## src/rtl/decode_stage_pipe.sv

```systemverilog
// decode_stage_pipe: KGP-RISC decode stage; splits and extends instruction fields
// behind a valid/ready handshake with an output register plus one skid register.
module decode_stage_pipe #(
    parameter int XLEN        = 32,
    parameter int CNT_W       = 16,
    parameter bit ILLEGAL_CHK = 1
) (
    input  logic             clk,
    input  logic             rst_n,
    input  logic             flush,
    input  logic             in_valid,
    output logic             in_ready,
    input  logic [31:0]      in_instr,
    input  logic [XLEN-1:0]  in_pc,
    output logic             out_valid,
    input  logic             out_ready,
    output logic [5:0]       out_opcode,
    output logic [4:0]       out_rs,
    output logic [4:0]       out_rt,
    output logic [XLEN-1:0]  out_imm1,
    output logic [XLEN-1:0]  out_imm2,
    output logic [XLEN-1:0]  out_label,
    output logic [XLEN-1:0]  out_pc,
    output logic             out_illegal,
    output logic [CNT_W-1:0] dec_count
);
    typedef struct packed {
        logic [5:0]      opcode;
        logic [4:0]      rs;
        logic [4:0]      rt;
        logic [XLEN-1:0] imm1;
        logic [XLEN-1:0] imm2;
        logic [XLEN-1:0] label;
        logic [XLEN-1:0] pc;
        logic            illegal;
    } rec_t;

    rec_t dec, or_q, sk_q;
    logic or_v, sk_v, accept, drain, sx1, sx2, legal;
    logic [5:0] op;

    assign op     = in_instr[31:26];
    assign sx1    = op == 6'b001110 || op == 6'b001111;
    assign sx2    = op == 6'b010000 || op == 6'b010001;
    assign legal  = op[5:2] == 4'b0000 || op[5:3] == 3'b001 || op[5:1] == 5'b01000 || op[5:3] == 3'b100;

    assign dec.opcode  = op;
    assign dec.rs      = in_instr[25:21];
    assign dec.rt      = in_instr[20:16];
    assign dec.imm1    = sx1 ? XLEN'($signed(in_instr[15:0])) : XLEN'(in_instr[15:0]);
    assign dec.imm2    = sx2 ? XLEN'($signed(in_instr[20:0])) : XLEN'(in_instr[20:0]);
    assign dec.label   = XLEN'(in_instr[25:0]);
    assign dec.pc      = in_pc;
    assign dec.illegal = ILLEGAL_CHK && !legal;

    assign in_ready = !sk_v;
    assign accept   = in_valid && !sk_v;
    assign drain    = or_v && out_ready;

    // Skid entry is always older than the input, so it refills OR first.
    always_ff @(posedge clk or negedge rst_n) begin
        if (!rst_n) begin
            or_v      <= 1'b0;
            sk_v      <= 1'b0;
            or_q      <= '0;
            sk_q      <= '0;
            dec_count <= '0;
        end else begin
            if (drain && dec_count != '1)
                dec_count <= dec_count + CNT_W'(1);
            if (flush) begin
                or_v <= 1'b0;
                sk_v <= 1'b0;
            end else if (drain || !or_v) begin
                if (sk_v) begin
                    or_q <= sk_q;
                    or_v <= 1'b1;
                    sk_v <= accept;
                    if (accept)
                        sk_q <= dec;
                end else begin
                    or_v <= accept;
                    if (accept)
                        or_q <= dec;
                end
            end else if (accept) begin
                sk_q <= dec;
                sk_v <= 1'b1;
            end
        end
    end

    assign out_valid   = or_v;
    assign out_opcode  = or_q.opcode;
    assign out_rs      = or_q.rs;
    assign out_rt      = or_q.rt;
    assign out_imm1    = or_q.imm1;
    assign out_imm2    = or_q.imm2;
    assign out_label   = or_q.label;
    assign out_pc      = or_q.pc;
    assign out_illegal = or_q.illegal;
endmodule

```

## config.mk

```make
export PLATFORM = ihp-sg13g2
export DESIGN_NAME = decode_stage_pipe
export DESIGN_NICKNAME = d
export VERILOG_FILES = /design/src/rtl/decode_stage_pipe.sv
export SDC_FILE = /design/constraint.sdc
export NUM_CORES = 1
export LEC_CHECK = 0
export BUFFER_PORTS_ARGS = -buffer_cell sg13g2_buf_1
export CAP_MARGIN = 30
export CORE_MARGIN = 25
export CORE_UTILIZATION = 56
export DETAILED_ROUTE_END_ITERATION = 10
export PLACE_DENSITY = 0.87
export SLEW_MARGIN = 20
export SYNTH_ARGS = -nofsm -noshare
export SYNTH_HDL_FRONTEND = slang
export SYNTH_SLANG_ARGS = --single-unit
```

## constraint.sdc

```tcl
create_clock -name clk -period 2.1 [get_ports clk]
set_clock_uncertainty 0.05 [all_clocks]
set_input_delay 0 -clock clk [delete_from_list [all_inputs] [get_ports clk]]
set_output_delay 0 -clock clk [all_outputs]
set_load 0.05 [all_outputs]
```

[Word-level counts from Yosys, hierarchy flattened]
Index checks and enable logic that the tools add are counted.
Operators by class
  reductions and logical operators: 18
  equal/unequal tests: 9
  add/subtract/negate cells: 1
  muxes and demuxes: 14
  bitwise operators: 1
Operators with widths (count)
  $mux W145: 5
  $mux W32: 2
  $add A16 B1 Y16 const B: 1
  $ne A16 B16 Y1 const B: 1
  $eq A6 B4 Y1 const B: 2
  $eq A6 B5 Y1 const B: 2
  $mux W1: 7
  $logic_or A1 B1 Y1: 6
  $eq A5 B4 Y1 const B: 1
  $logic_not A4 Y1: 1
  $reduce_bool A2 Y1: 2
  $eq A3 B1 Y1 const B: 1
  $eq A3 B3 Y1 const B: 1
  $logic_and A1 B1 Y1: 3
  $logic_not A1 Y1: 3
  $reduce_and A3 Y1: 1
  $reduce_bool A3 Y1: 1
  $ne A2 B2 Y1 const B: 1
  $reduce_and A2 Y1: 1
  $not A1 Y1: 1
Word-level totals
  output and inout port bits: 163
  flip-flop bits (word level): 308

[Depth between registers and ports, before layout]
Gate-level depths: netlist (run 1).
  depth in word-level cells: 8
  depth in mapped cells: 8
  gate-level depth less buffers: 4

[Worst setup path before layout (run 1)]
No wires, ideal clock.
  path type: reg-to-reg
  from: register dec_count[8]
  to: register dec_count[14]
  data required time: 1928 ps
  cell stages (with the launch flop): 5
  setup time: 122 ps
  slack: 838 ps
  path buffers: 0
  arrival time: 1091 ps
  path through: dfrbpq_1 -> nand4_1 -> nor4_2 -> nand2_2 -> mux2_1
On the way
  word-level cells in the longest chain between the ends: 2
  elaborated cells on any way between the ends: 3
  those cells by class: 1 x add/sub; 1 x eq/ne; 1 x reduce/logical
Ends and longest elaborated chain
  start, declared: RTL line 25  | output logic [CNT_W-1:0] dec_count
  start signal, assigned: RTL line 70  | dec_count <= dec_count + CNT_W'(1);
  parallel branches: the longest is 2 deep, another holds $add A16 B1 Y16
Several ways; the timed one is not identified.
A chain may end at the register's enable or synchronous reset.

[Final worst setup path (run 1)]
  from: input port in_instr[27]
  to: register sk_q[95] (netlist bit)
On the way
  word-level cells in the longest chain between the ends: 6
  elaborated cells on any way between the ends: 7
  those cells by class: 2 x eq/ne; 4 x mux; 1 x reduce/logical
Ends and longest elaborated chain
  start, declared: RTL line 13  | input logic [31:0] in_instr,
  $eq A6 B5 Y1: RTL line 44  | assign sx2 = op == 6'b010000 || op == 6'b010001;
  $logic_or A1 B1 Y1 *: RTL line 44
  $mux W32 *: RTL line 51  | assign dec.imm2 = sx2 ? XLEN'($signed(in_instr[20:0])) : XLEN'(in_instr[20:0]);
  $mux W145 *: RTL line 79, 86
  $mux W145: RTL line 75  | if (sk_v) begin
  $mux W145 *: RTL line 74  | end else if (drain || !or_v) begin
  end signal, assigned: RTL line 66  | sk_q <= '0;
  end signal, assigned: RTL line 80  | sk_q <= dec;
  end signal, assigned: RTL line 87  | sk_q <= dec;
  end, declared: RTL line 38  | rec_t dec, or_q, sk_q;
Mark *: on every way between the ends. The rest lies on a longest branch, timed or not. The select of a mux whose other input is x is not followed.

==> results of run 1 <==
routing by layer:
layer / up-vias / global-route usage
Metal4: 2 / 0.00413
Metal3: 162 / 0.159
Metal2: 2873 / 0.278
Metal5: - / 0
Metal1: 3018 / -
worst max-delay path by stage:
| stage | to | cells after the start |
|---|---|---|
| global route | sk_q[95]$_DFFE_PN0P_ | 8 |
| finish | sk_q[95]$_DFFE_PN0P_ | 8 |
| floorplan | dec_count[14]$_DFFE_PN0P_ | 4 |
| global placement | out_imm1[7]$_DFFE_PN0P_ | 8 |
| detailed placement | out_imm1[6]$_DFFE_PN0P_ | 8 |
| CTS | sk_q[95]$_DFFE_PN0P_ | 8 |
layout make-up:
| type | instances | area [sq um] |
|---|---|---|
| sequential | 152 | 7450 |
| fill | 794 | 5270 |
| multi-input combinational | 411 | 4250 |
| timing repair buffer | 383 | 3480 |
| clock buffer | 49 | 1500 |
| clock inverter | 8 | 43.5 |
| tie | 6 | 43.5 |
| inverter | 7 | 38.1 |
stage by stage:
| step | setup WS, ns | power [mW] |
|---|---|---|
| floorplan | 0.838 | 5.87 |
| global placement | 0.556 | 6.24 |
| detailed placement | 0.479 | 6.28 |
| CTS | 0.321 | 9.62 |
| global route | 0.155 | 9.92 |
| finish | 0.212 | 9.64 |
kinds of logic after synthesis:
family,share of synthesized area
DFF,0.588
and+or+nand+nor,0.126
xor gates and xnor gates,0.00229
muxes,0.0974
AOI/OAI and AO/OA,0.110
buffers and inverters,0.0761
other,0.000573
critical path, stage by stage:
cell and delay (ns):
dlygate4sd3_1 0.37, buf_1 0.12, nor2_1 0.10, dlygate4sd3_1 0.39, nand4_1 0.19, dlygate4sd3_1 0.45, o21ai_1 0.09, dlygate4sd3_1 0.38
state kept, by name (all words and copies together), names as in the netlist:
register     cells
out_illegal      1
out_imm2         2
sk_v             1
sk_q            67
out_opcode       6
out_rs           4
dec_count       16
out_rt           4
out_valid        1
out_pc          32
out_imm1        17
out_label        1
synthesized netlist by cell type, types with 2 or more instances:
cell type / instances / area share
nor2_1: 79 / 0.045
nor3_1: 6 / 0.0043
dfrbpq_1: 152 / 0.59
buf_1: 94 / 0.054
nor4_2: 2 / 0.0034
buf_2: 21 / 0.015
nand4_1: 5 / 0.0043
inv_1: 7 / 0.0030
and2_1: 66 / 0.047
nand2_1: 9 / 0.0052
mux2_1: 68 / 0.097
buf_4: 2 / 0.0023
nand2b_1: 3 / 0.0021
nand3_1: 7 / 0.0050
a21oi_1: 144 / 0.10
o21ai_1: 5 / 0.0036
nor2b_1: 9 / 0.0064
what timing repair did:
action,in CTS,in global routing
hold buffers,72,0
setup endpoints to repair,0,0
endpoints found under the hold margin,138,0
power by group through the flow:
stage                     clock network (mW)  registers [mW]  logic [mW]
after global placement                     0            4.81        1.43
final                                   3.25            4.83        1.56
after global routing                    3.40            4.87        1.65
after detailed placement                   0            4.83        1.45
after CTS                               3.27            4.81        1.54
after floorplan                            0            5.18       0.686
==> reports/results.md, run 1 <==
* 0 — hold violation count in the final report
* 27 — count of distinct cell types in the synthesized netlist
* 225 — quantity of I/O buffers inserted on ports
* 6,215 — via count of the first global-routing pass
* 22,000 um — HPWL after detailed placement
* primary input to flop — Setup Crit Path Kind
* buf_8 — Root Driver
* 152 — flip-flop and latch count after synthesis
* primary input to async pin — Tightest Hold Check Type
* 49 — total clock buffers created by CTS
* in_instr[27] — crit path launch
* 0.02 ns — clock-pin slew of the registers on the worst-case setup and hold paths
* 22,100 sq um — core area
* 0.161 — Comb power frac
* 0 — DRC violation count after routing
* 200 um — overall die width
* 0.338 — power share of the clock group
* 965 um — Detail Route Metal4 WL
* buf_1, dfrbpq_1, a21oi_1 — highest-count cells in the layout ignoring fill and taps
* max-fanout violations — failing checks
* 0.0640 — fraction of final layout cells sized beyond drive strength 1
* flop — type of element capturing the critical path
* 31.8 um — routed length per instance
* 0 ns — setup total negative slack
* 3 — buffer levels on the longest clock path
* 383 — initial DRC count
* 0 — number of antenna repair diodes
* 887 — Post-Place Cells
* 689 — gate count of the mapped netlist
* 5 — H-tree depth
* 0.654 — Final Wtd Congestion
* 573 nW/um^2 — power density relative to cell area
* 0.530 GHz — Achievable Freq
* 0.374 ns — transition at the pin with the smallest max-transition slack
* 14,200 um — Metal3 Wirelength
* no — unrepaired setup endpoints after global routing
* finished, violations left — status
* 14,100 sq um — cell area reported after detailed placement
* 495 nW — leak pwr
* 0.107 — total routing resource utilization after global routing
* out_imm1[6]$_DFFE_PN0P_ — FF-to-FF End
* 0 — final slew viol count
* 0.240 — Switching Share
* 0 — count of antenna-violating nets left after detailed routing
* 16,800 sq um — post-route standard cell area excluding fillers
* 0 — post-CTS setup repair buffer count
* 1.89 ns — shortest period the worst path allows
* 8 — number of cell instances on the worst register-to-register path
* 1 — number of warnings printed during yosys synthesis
* 1,079 — nets@finish
* Metal5 — uppermost routed layer
* 2.30 ns — Worst Path Required
* 0 — tap cells
* 2.31 mW — switching power
* 5.96 — mean number of vias per cell
* 0.37 ns — clock latency on the worst-skew pair
* 0.851 — worst rel slew slack
* 4 — total iterations of the first detailed-routing run
* 32.7% — layout overhead on the synthesized area
* 1 — number of max-fanout violations in the final report
* 152 — count of clock tree sinks
* 47,800 um — wire length of the first global-routing pass
* 0.588 — portion of the post-synthesis area used by sequential elements
* 200 um — Die H
* 39 — num rows
* 0.761 — utilization after layout
* 0.574 — initial cell density of the core
* 232 — IO Pins
* 0.147 ns — minimum hold slack
* 17,100 um — WL Metal2
* 0 — total global routing overflow
* dfrbpq_1 — Top FF cell, synth
* 0 — final setup violation count
* 12,700 sq um — total standard cell area after synthesis
* 40,200 sq um — area of the die
* 7.33 mW — Internal Dissipation
* done — clock tree from TritonCTS
* 6,055 — total number of vias
* 0.899 — Period Utilization, post-route
* buf_1 — commonest non-fill, non-tap cell in the layout
* 17 — maximum number of pins on one net before global-route repair
* 0 — number of violations of the max-capacitance limit
* 0.45 ns — reg-to-reg setup timing slack
* 0.501 — sequential share of power
* 18.4 sq um — average instance area after synthesis
* primary input — Critical Path Start Type
* 1,016 — count of placed standard cells in the final layout, fillers left out
* 0 — number of resized instances in the post-cts repair step
* 4 — highest net fanout along the worst path
* 0 — number of antenna violations at the first check in global routing
* sk_v$_DFFE_PN0P_ — source of the worst register-to-register timing path
* 32,300 um — Detailed Route WL
* 12,000 uV — IR Drop Worst-Case VDD
* 2.09 ns — Worst Path Arrival
No activity file was read; power rests on OpenSTA's default activity.
==> run 2: changes to the inputs <==
--- a/config.mk
+++ b/config.mk
@@ -9,7 +9,7 @@
 export CAP_MARGIN = 30
 export CORE_MARGIN = 25
-export CORE_UTILIZATION = 56
+export CORE_UTILIZATION = 52
 export DETAILED_ROUTE_END_ITERATION = 10
-export PLACE_DENSITY = 0.87
+export PLACE_DENSITY = 0.82
 export SLEW_MARGIN = 20
 export SYNTH_ARGS = -nofsm -noshare
==> constraint.sdc (replaced) <==
create_clock -name clk -period 1.9 [get_ports clk]
set_clock_uncertainty 0.05 [all_clocks]
set_input_delay 0.38 -clock clk [delete_from_list [all_inputs] [get_ports clk]]
set_output_delay 0.38 -clock clk [all_outputs]
set_load 0.05 [all_outputs]
==> reports/results.md, run 2 (synthesis results as in run 1) <==
* finished, violations left — status
* max-fanout violations — failing checks
* flop — Critical Path Start Type
* buffers and inverters — top cell family by delay on the critical path
* no — unrepaired setup endpoints after global routing
* 41,900 um — wire length of the first global-routing pass
* 0.505 — sequential share of power
* 0.0879 — total routing resource utilization after global routing
* Metal2 — global routing's busiest layer
* 0 — post-cts hold buffer count
* 0.344 — power share of the clock group
* 5.68 — mean number of vias per cell
* 0.49 ns — reg-to-reg setup timing slack
* 0.03 ns — clock-pin slew of the registers on the worst-case setup and hold paths
* dfrbpq_1 — worst-path cell with the longest stage delay
* 232 — IO Pins
* 206 um — Die H
* out_valid$_DFFE_PN0P_ — end point of the most critical hold path
* 0 — number of antenna repair diodes
* 0.708 GHz — Achievable Freq
* 0 — number of violations of the max-capacitance limit
* 5,411 — total number of vias
* 1,015 — nets@finish
* 605 nW — leak pwr
* 0.237 — Switching Share
* 0.667 — utilization after layout
* buf_1, dfrbpq_1, a21oi_1 — highest-count cells in the layout ignoring fill and taps
* buf_1 > buf_1 > buf_1 > buf_1 > and2_1 > a21oi_1 > a21oi_1 — Critical Path, Cell by Cell
* 17 — maximum number of pins on one net before global-route repair
* 952 — count of placed standard cells in the final layout, fillers left out
* 0.643 — Final Wtd Congestion
* 3 — buffer levels on the longest clock path
* 307 — initial DRC count
* done — clock tree from TritonCTS
* 49 — total clock buffers created by CTS
* 0 — number of resized instances in the post-cts repair step
* 0.121 ns — minimum hold slack
* 4 — worst path buffer plus inverter count
* 0 — final setup violation count
* 0.37 ns — clock latency on the worst-skew pair
* 1.60 ns — Worst Path Arrival
* 0 ns — setup total negative slack
* 0 — hold violation count in the final report
* 206 um — overall die width
* 1,106 — number of filler instances in the final layout
* 5100 uV — IR Drop Worst-Case VDD
* 2.49 mW — switching power
* 0.151 — Comb power frac
* 0.206 — Metal2 track utilization from global routing
* 67 — flip-flop count of the largest register after layout
* 1 — number of max-fanout violations in the final report
* buf_1 — CP dominant cell by count
* flop to flop — Setup Crit Path Kind
* sk_q — register with the highest flop count
* 5 — H-tree depth
* sk_v$_DFFE_PN0P_ — source of the worst register-to-register timing path
* 23.8% — layout overhead on the synthesized area
* 2.09 ns — Worst Path Required
* 0.539 — initial cell density of the core
* 0 — total global routing overflow
* primary input to flop — Tightest Hold Check Type
* flush — startpoint of the lowest-slack hold path
* 27,600 um — Detailed Route WL
* 0.744 — Period Utilization, post-route
* 29.0 um — routed length per instance
* 5,813 — via count of the first global-routing pass
* 225 — quantity of I/O buffers inserted on ports
* 0 — tap cells
* 23,500 sq um — core area
* 0 — final slew viol count
* 8.02 mW — Internal Dissipation
* 0 — DRC violation count after routing
* 4 — total iterations of the first detailed-routing run
* 2 — count of cells along the worst hold path
* 152 — count of clock tree sinks
* 0.0672 — fraction of final layout cells sized beyond drive strength 1
* 0.150 — global-route Metal3 utilization
* 0.342 ns — transition at the pin with the smallest max-transition slack
* buf_1 — commonest non-fill, non-tap cell in the layout
* 670 nW/um^2 — power density relative to cell area
* 895 — Post-Place Cells
* 0.24 ns — delay of the slowest cell on the worst path
* 21,900 um — HPWL after detailed placement
* 0 — post-CTS setup repair buffer count
* 40 — num rows
* 7 — number of cell instances on the worst register-to-register path
* 0 — number of antenna violations at the first check in global routing
* 7450 sq um — register area
* 8 — highest net fanout along the worst path
* 1.41 ns — shortest period the worst path allows
* 4250 sq um — footprint of the multi-input gates
* 0.863 — worst rel slew slack
* 0 — count of antenna-violating nets left after detailed routing
* buf_8 — Root Driver
* 7 — number of cells on the critical path
* 0.000520 — Metal4 Track Usage GR
* out_pc[6]$_DFFE_PN0P_ — FF-to-FF End
* 42,500 sq um — area of the die
* flop — type of element capturing the critical path
[run 2: changes by cell type in the layout (fill, tap and decap cells not counted), sizes merged]
cell | before | now
dlygate4sd3 | 72 | 0
buf | 360 | 368
[run 2: worst max-delay path by stage]
stage	startpoint	endpoint	slack, ns
3_3_place_gp	out_ready	out_pc[18]$_DFFE_PN0P_	0.40
6_report	sk_v$_DFFE_PN0P_	out_pc[6]$_DFFE_PN0P_	0.49
4_1_cts	out_imm2[30]$_DFFE_PN0P_	out_imm2[24]	0.46
5_1_grt	sk_v$_DFFE_PN0P_	out_pc[6]$_DFFE_PN0P_	0.32
2_1_floorplan	dec_count[8]$_DFFE_PN0P_	dec_count[14]$_DFFE_PN0P_	0.64
3_5_place_dp	out_ready	out_pc[6]$_DFFE_PN0P_	0.32
[run 2: layout make-up]
type | instances | share of cell area
sequential | 152 | 0.475
timing repair buffer | 319 | 0.150
inverter | 7 | 0.00243
multi-input combinational | 411 | 0.271
clock buffer | 49 | 0.0959
clock inverter | 8 | 0.00278
tie | 6 | 0.00278
[run 2: metal layers]
metal	vias to the layer above	routed length [um]
Metal5	-	0
Metal3	67	13500
Metal4	0	340
Metal1	2893	-
Metal2	2451	13800
[run 2: per-stage QoR]
| step | total power [mW] | setup WS (ns) | cell area [sq um] |
|---|---|---|---|
| 3_5_place_dp | 6.94 | 0.318 | 14100 |
| 2_1_floorplan | 6.49 | 0.638 | 12700 |
| 5_1_grt | 10.9 | 0.321 | 15700 |
| 3_3_place_gp | 6.90 | 0.404 | 14100 |
| 6_report | 10.5 | 0.487 | 15700 |
| 4_1_cts | 10.6 | 0.458 | 15700 |
[run 2: power groups by stage]
stage | Clock (mW) | Sequential (mW) | Combinational [mW]
after floorplan | 0 | 5.73 | 0.758
after global placement | 0 | 5.33 | 1.57
after detailed placement | 0 | 5.34 | 1.60
after CTS | 3.64 | 5.32 | 1.61
after global routing | 3.80 | 5.37 | 1.70
final | 3.61 | 5.31 | 1.59
